## config.mk

```make
export PLATFORM = asap7
export DESIGN_NAME = uart_rx_fifo
export DESIGN_NICKNAME = d
export VERILOG_FILES = /design/src/rtl/uart_rx_fifo.sv
export SDC_FILE = /design/constraint.sdc
export NUM_CORES = 1
export LEC_CHECK = 0
export CORE_MARGIN = 1
export CORE_UTILIZATION = 55
export CORNER = BC
export CTS_BUF_LIST = BUFx8_ASAP7_75t_R
export DETAILED_ROUTE_END_ITERATION = 10
export DONT_BUFFER_PORTS = 1
export PLACE_DENSITY = 0.83
export RECOVER_POWER = 25
export SLEW_MARGIN = 20
export SYNTH_ARGS = -nofsm -noshare
export SYNTH_HDL_FRONTEND = slang
export SYNTH_SLANG_ARGS = --single-unit
export TNS_END_PERCENT = 1
```

## constraint.sdc

```tcl
# times in ps, capacitances in fF
create_clock -name clk -period 915 [get_ports clk]
set_clock_uncertainty 20 [all_clocks]
set_input_delay 0 -clock clk [delete_from_list [all_inputs] [get_ports clk]]
set_output_delay 0 -clock clk [all_outputs]
set_load 2 [all_outputs]
```

## src/rtl/uart_rx_fifo.sv

```systemverilog
// Byte FIFO downstream of a UART receiver: captures a byte on each busy 1->0 edge, serves it FWFT via valid/ready.
// Optional UART_RX_FIFO_OVERWRITE_EN: when full, a new byte evicts the oldest instead of being dropped.
module uart_rx_fifo #(
    parameter int DEPTH_LOG2 = 4
) (
    input  logic                  clk,
    input  logic                  rst,
    input  logic                  rx_busy,
    input  logic [7:0]            rx_data,
    input  logic                  rd_ready,
    output logic [7:0]            rd_data,
    output logic                  rd_valid,
    output logic [DEPTH_LOG2:0]   count,
    output logic                  full,
    output logic                  overflow,
    input  logic                  overflow_clr
);

    localparam int PW = DEPTH_LOG2 + 1;
    localparam logic [PW-1:0] DEPTH_CNT = PW'(2 ** DEPTH_LOG2);
    localparam logic [PW-1:0] PTR_ONE   = PW'(1);

    logic [PW-1:0] wr_ptr_q, wr_ptr_d;
    logic [PW-1:0] rd_ptr_q, rd_ptr_d;
    logic          busy_q, busy_d;
    logic          overflow_q, overflow_d;
    logic [7:0]    mem_q [2**DEPTH_LOG2];

    logic          push, pop, wr_en, ovf_set;
    logic [PW-1:0] count_w;

    // Pointers carry one extra bit so that full and empty stay distinguishable.
    assign count_w  = wr_ptr_q - rd_ptr_q;
    assign full     = (count_w == DEPTH_CNT);
    assign rd_valid = (count_w != '0);
    assign count    = count_w;
    assign overflow = overflow_q;
    assign rd_data  = mem_q[rd_ptr_q[DEPTH_LOG2-1:0]];

    assign push = busy_q & ~rx_busy;
    assign pop  = rd_valid & rd_ready;

    // NOTE: every signal assigned in always_comb gets a default first, so no path leaves it unassigned and no latch is inferred.
    always_comb begin
        busy_d     = rx_busy;
        wr_ptr_d   = wr_ptr_q;
        rd_ptr_d   = rd_ptr_q;
        overflow_d = overflow_q;
        wr_en      = 1'b0;
        ovf_set    = 1'b0;

        if (pop) begin
            rd_ptr_d = rd_ptr_q + PTR_ONE;
        end

        if (push) begin
            if (!full || pop) begin
                wr_en    = 1'b1;
                wr_ptr_d = wr_ptr_q + PTR_ONE;
            end else begin
                ovf_set = 1'b1;
`ifdef UART_RX_FIFO_OVERWRITE_EN
                // Full slot at wr_ptr is the oldest entry; overwrite it and slide the window.
                wr_en    = 1'b1;
                wr_ptr_d = wr_ptr_q + PTR_ONE;
                rd_ptr_d = rd_ptr_q + PTR_ONE;
`endif
            end
        end

        if (ovf_set) begin
            overflow_d = 1'b1;
        end else if (overflow_clr) begin
            overflow_d = 1'b0;
        end
    end

    // NOTE: sequential state uses non-blocking assignments so all flops update together at the edge.
    always_ff @(posedge clk) begin
        if (rst) begin
            wr_ptr_q   <= '0;
            rd_ptr_q   <= '0;
            busy_q     <= 1'b0;
            overflow_q <= 1'b0;
        end else begin
            wr_ptr_q   <= wr_ptr_d;
            rd_ptr_q   <= rd_ptr_d;
            busy_q     <= busy_d;
            overflow_q <= overflow_d;
        end
    end

    // NOTE: the storage array is deliberately not reset; the pointers alone define which entries are valid.
    always_ff @(posedge clk) begin
        if (wr_en) begin
            mem_q[wr_ptr_q[DEPTH_LOG2-1:0]] <= rx_data;
        end
    end

endmodule

```

==> impl_results.md, run 1 <==
* Arrival time worst endpoint at 482 ps
* Post-Synthesis Cell Area at 106 µm²
* Yosys warns at 1
* Grt ovf at 0
* Vias after detailed routing at 7767
* Critical path capture point type: flop
* Post-synth ARST share at 0
* Routed M2 length at 829 µm
* Number of iterations in the first detailed-routing pass at 4
* CTS tree: built
* Min-Delay Path Class: primary input to flop
* Antenna cells at 0
* Min Tclk post-route at 458 ps
* Most frequent cells in the layout: 144 x INVx1, 143 x DFFHQNx1, 135 x OA21x2, 132 x OR3x1, 84 x BUFx2
* Area overhead of the layout relative to synthesis at 7.08%
* First-iteration detailed-routing DRC count at 177
* Final Max Slew Viols at 0
* Number of global-route vias before repair at 6827
* Final worst path period share at 0.500
* Clock network latency to the later pin of the worst-skew pair at 49 ps
* M4 wire length at 303 µm
* Crit path from: wr_ptr_q[3]
* Reg clk slew, reported paths at 11 ps
* Sink Count at 144
* Routed length per placed instance at 2.20 µm
* Final TNS setup at 0 ps
* Global-route wire length before repair at 3480 µm
* Crit-path max FO at 41
* Proportion of layout cells with a drive suffix above 1 at 0.364
* Endpoint of the worst-slack reg-to-reg timing path: mem_q[7][6]
* Count of distinct cell types in the synthesized netlist at 38
* Area enclosed by the die boundary at 253 µm²
* Peak Freq at 2180 MHz
* Count of final setup violators at 0
* Number of placement rows at 51
* Detailed placer's ending HPWL at 1360 µm
* R2R cell count at 7
* Kind of critical path: flop to flop
* Die height at 15.9 µm
* Cells after Synth at 889
* H-tree depth at 4
* Largest net degree at the start of global routing at 71
* Remaining antenna violation count after routing at 0
* Post-route DRC violation count at 0
* # Max-Cap Violations at 0
* Power density normalized to cell area at 5510 nW/µm²
* Seq/Total Area, Yosys at 0.395
* Drt via density at 7.50
* Transition time at the pin with the least slew margin at 221 ps
* Final wirelength at 2270 µm
* Number of nets produced by synthesis at 903
* Chip Width at 15.9 µm
* IO Port Bufs at 0
* Most common cell after layout, fill and taps aside: INVx1
* Startpoint of the most critical register-to-register path: wr_ptr_q[3]
* Core Box Area at 190 µm²
* RSZ-0062 raised after global routing: false
* Inserted Clock Buffers at 17
* GR Util All Layers at 0.111
* Nets at 941
* Number of placed I/O pins at 29
* Result of the run: finished, final reports clean
* Relative slew margins at 0.311
* Total M3 wirelength after detailed routing at 1100 µm
* Area of combinational cells with multiple inputs at 52.3 µm²
* Number of failing hold endpoints at the final stage at 0
* Sequential cell area in the final layout at 42.0 µm²
* Element type at the critical path start: flop
* Lkg Pwr at 69.1 nW
* Clock Tree Buf Depth at 2
* Global placement routability congestion at 0.581
* Critical Path Sink: mem_q[7][6]
* Filler Cells Inserted at 975
* Synthesized area divided by synthesized cell count at 0.120 µm²
* Worst ir drop on vdd at 1.70 mV
* CTS root buf: BUFx8
* Worst Path Required at 939 ps
* Primary FF master, synth: DFFHQNx1
* Starting density of the core at 0.558
* Setup slack on the worst flop-to-flop path at 457 ps
* Post-Route Utilization at 0.598
* Synth Register Bits at 144
[critical path, cell delays in order, from the launching register on]
cell and delay, ps:
DFFHQNx1 85, INVx1 49, OA22x2 26, AO221x2 23
AND5x1 44, AO21x1 104, NOR2x1 62, OA21x2 31
[area by class of cell]
type | instances | share of cell area
Tap cell | 102 | 0.0261
Inverter | 145 | 0.0565
Clock buffer | 20 | 0.0307
Multi-Input combinational cell | 533 | 0.460
Sequential cell | 144 | 0.369
Clock inverter | 5 | 0.00231
Timing Repair Buffer | 86 | 0.0553
[worst min-delay path by stage]
stage	start	end	cells past startpoint
finish	rx_data[6]	mem_q[13][6]	6
floorplan	rx_busy	busy_q	1
detailed placement	rst	wr_ptr_q[1]	1
global route	overflow_clr	overflow	8
CTS	overflow_clr	overflow	8
global placement	rst	wr_ptr_q[1]	1
[stage by stage]
stage               power [mW]  hold WS [ps]  setup slack [ps]  cells  area, µm²
finish                   0.627          6.12               457   1035        114
global route             0.640          5.90               444   1035        114
CTS                      0.624          5.25               486   1035        114
detailed placement       0.437         -24.6               484    927        104
global placement         0.436         -24.7               490    927        104
floorplan                0.427         -17.0               598    889        106
[Yosys cell counts (3+ instances only)]
library cell | count | area, µm²
INVx2 | 3 | 0.175
BUFx4f | 3 | 0.350
OAI21x1 | 4 | 0.467
AND3x1 | 18 | 1.57
INVx1 | 140 | 6.12
NAND2x1 | 64 | 5.60
OA211x2 | 60 | 7.00
BUFx3 | 6 | 0.525
NOR2x1 | 24 | 2.10
OR2x2 | 6 | 0.525
AO21x2 | 8 | 0.816
OR4x1 | 9 | 0.919
XNOR2x2 | 6 | 0.962
NOR3x1 | 3 | 0.481
BUFx6f | 3 | 0.437
AND2x2 | 6 | 0.525
BUFx2 | 55 | 4.01
DFFHQNx1 | 144 | 42.0
OR3x1 | 132 | 11.5
AOI21x1 | 3 | 0.350
OA21x2 | 135 | 13.8
AO21x1 | 41 | 3.59
[routing by layer]
metal / track usage / share of wire / up-vias
M7: 0 / 0 / -
M4: 0.0366 / 0.13 / 56
M5: 0.0212 / 0.017 / 0
M1: - / - / 3032
M6: 0 / 0 / 0
M2: 0.262 / 0.36 / 4159
M3: 0.221 / 0.48 / 520
[state kept, by name, summed over array words and instances (netlist names), named ones only]
signal	count
mem_q	128
rd_ptr_q	5
wr_ptr_q	5
busy_q	1
overflow	1
[repair_timing]
action	in CTS	in global routing
setup buffers	0	0
endpoints found under the hold margin	144	0
resized for setup	0	0
hold buffers	83	0
[power by group]
group	total (mW)	switching, mW	internal (mW)	leakage [nW]
Sequential	0.282	0.0179	0.265	22.6
Clock	0.181	0.0818	0.0997	3.17
Combinational	0.163	0.0773	0.0853	43.4
Total	0.627	0.177	0.450	69.1
[cell families after synthesis]
group,Yosys count,synth area share
buffers and inverters,212,0.111
DFF,144,0.395
AOI/OAI and AO/OA,257,0.253
xor gates and xnor gates,8,0.0122
and+or+nand+nor,267,0.227
adders and majority gates,1,0.00192
No activity file was read; power rests on OpenSTA's default activity.
==> inputs of run 2 (changes only) <==
- clock period: 915 -> 450 ps (I/O delays scaled with it)
==> run 2 against run 1 <==
Combinational power is 100% higher. Via count grew 2.7%. Clock power increased by 120%. Largest power group unchanged. Critical path depth grew 1. Critical path type unchanged. Largest cell class unchanged. Flip-flop and latch count unchanged. Worst hold slack worse by 5.5 ps. Global-route usage is 0.29 points higher. Count of clock-buffer cells in the layout fell by 3. Sequential power is 100% higher.
==> impl_results.md, run 2 (synthesized netlist as in run 1, its figures left out) <==
* Transition time at the pin with the least slew margin at 204 ps
* Origin of the worst min-delay path: rx_busy
* Post-CTS setup-driven buffer insertion count at 0
* Number of iterations in the first detailed-routing pass at 4
* RSZ-0062 raised after global routing: false
* Lkg Pwr at 70.3 nW
* Inserted Clock Buffers at 17
* Min Tclk post-route at 401 ps
* Number of placed I/O pins at 29
* Reg clk slew, reported paths at 13 ps
* Number of placement rows at 51
* Routed length per placed instance at 2.21 µm
* Min-Delay Path Class: primary input to flop
* Die height at 15.9 µm
* CTS tree: built
* Element type at the critical path start: flop
* Grt ovf at 0
* IO Port Bufs at 0
* Result of the run: finished, final reports clean
* Vias after detailed routing at 7973
* R2R cell count at 8
* Final TNS setup at 0 ps
* Remaining antenna violation count after routing at 0
* Drt via density at 7.62
* First-iteration detailed-routing DRC count at 299
* Nets at 946
* Kind of critical path: flop to flop
* H-tree depth at 4
* Chip Width at 15.9 µm
* Max FFs per register at 128
* Post-route DRC violation count at 0
* M3 capacity usage during global routing at 0.220
* Final Max Slew Viols at 0
* Most common cell after layout, fill and taps aside: INVx1
* Clock Tree Buf Depth at 2
* Startpoint of the most critical register-to-register path: wr_ptr_q[0]
* Filler Cells Inserted at 1000
* Power density normalized to cell area at 11300 nW/µm²
* Global-route wire length before repair at 3570 µm
* PnR worst setup slack at 49.1 ps
* Worst ir drop on vdd at 3.39 mV
* Arrival time worst endpoint at 425 ps
* Worst hold path endpoint: busy_q
* Endpoint of the worst-slack reg-to-reg timing path: mem_q[0][0]
* Post-Route Utilization at 0.603
* Fraction of M2 tracks used by global routing at 0.281
* Sink Count at 144
* Number of failing hold endpoints at the final stage at 0
* Proportion of layout cells with a drive suffix above 1 at 0.371
* Worst Path Required at 474 ps
* Largest net degree at the start of global routing at 81
* Number of global-route vias before repair at 6891
* Cell count after placement at 934
* Count of final setup violators at 0
* Peak Freq at 2490 MHz
* GR Util All Layers at 0.114
* Area enclosed by the die boundary at 253 µm²
* M4 Resource Use GR at 0.0353
* Most frequent cells in the layout: 144 x INVx1, 143 x DFFHQNx1, 135 x OA21x2, 132 x OR3x1, 83 x BUFx2
* Relative slew margins at 0.363
* Core Box Area at 190 µm²
* Area overhead of the layout relative to synthesis at 8.03%
* Antenna cells at 0
* Worst slack at placement at 63.7 ps
* CTS root buf: BUFx8
* Starting density of the core at 0.558
* Post-Layout Cell Count at 1047
* Number of cells on the worst hold path at 7
* Final wirelength at 2320 µm
* Setup slack on the worst flop-to-flop path at 49 ps
* Critical path capture point type: flop
* Final worst path period share at 0.891
* Crit-path max FO at 25
* Detailed placer's ending HPWL at 1380 µm
* Clock network latency to the later pin of the worst-skew pair at 54 ps
* # Max-Cap Violations at 0
* Global placement routability congestion at 0.583
* Global routing's busiest layer: M2
* Crit path from: wr_ptr_q[0]
[run 2: cell type report]
class / count / area [µm²] / share of cell area
clock buffers: 17 / 2.97 / 0.0259
clock inverters: 15 / 1.39 / 0.0121
inverters: 145 / 6.44 / 0.0561
multi-input cells: 533 / 52.3 / 0.455
flip-flops and latches: 144 / 42.0 / 0.366
well taps: 102 / 2.97 / 0.0259
repair buffers: 91 / 6.75 / 0.0588
[run 2: where the power goes]
group | internal [mW] | leakage (nW) | switching, mW
Combinational | 0.174 | 44.3 | 0.159
Clock | 0.189 | 3.42 | 0.201
Sequential | 0.537 | 22.6 | 0.0318
[run 2: worst max path at each step]
stage / end / slack (ps)
6_report: mem_q[0][0] / 49
2_1_floorplan: mem_q[5][0] / 133
5_1_grt: mem_q[0][0] / 40
4_1_cts: mem_q[0][5] / 65
3_3_place_gp: mem_q[0][6] / 69
3_5_place_dp: mem_q[0][5] / 64
[run 2: what timing repair did]
action                                 CTS  global route
endpoints found under the hold margin  144             1
resized for setup                        0             0
hold buffers                            80             1
[run 2: layer usage]
layer	up-vias	wire length, µm
M7	-	0
M6	0	0
M5	0	38
M4	43	335
M3	607	1110
M2	4274	838
M1	3049	-
[run 2: worst max-delay path, stage by stage, from the launching register on]
cell and delay [ps]:
DFFHQNx1 60, AND2x2 28, FAx1 32, XNOR2x1 22
XNOR2x2 28, AND5x1 44, AO21x1 73, NOR2x1 52
OA21x2 29
[run 2: per-stage QoR]
stage               power (mW)  hold slack (ps)  cell area, µm²
global route              1.32             1.77             115
finish                    1.29            0.577             115
floorplan                0.868            -17.0             106
CTS                       1.29             1.98             115
detailed placement       0.887            -24.4             105
global placement         0.884            -24.4             105
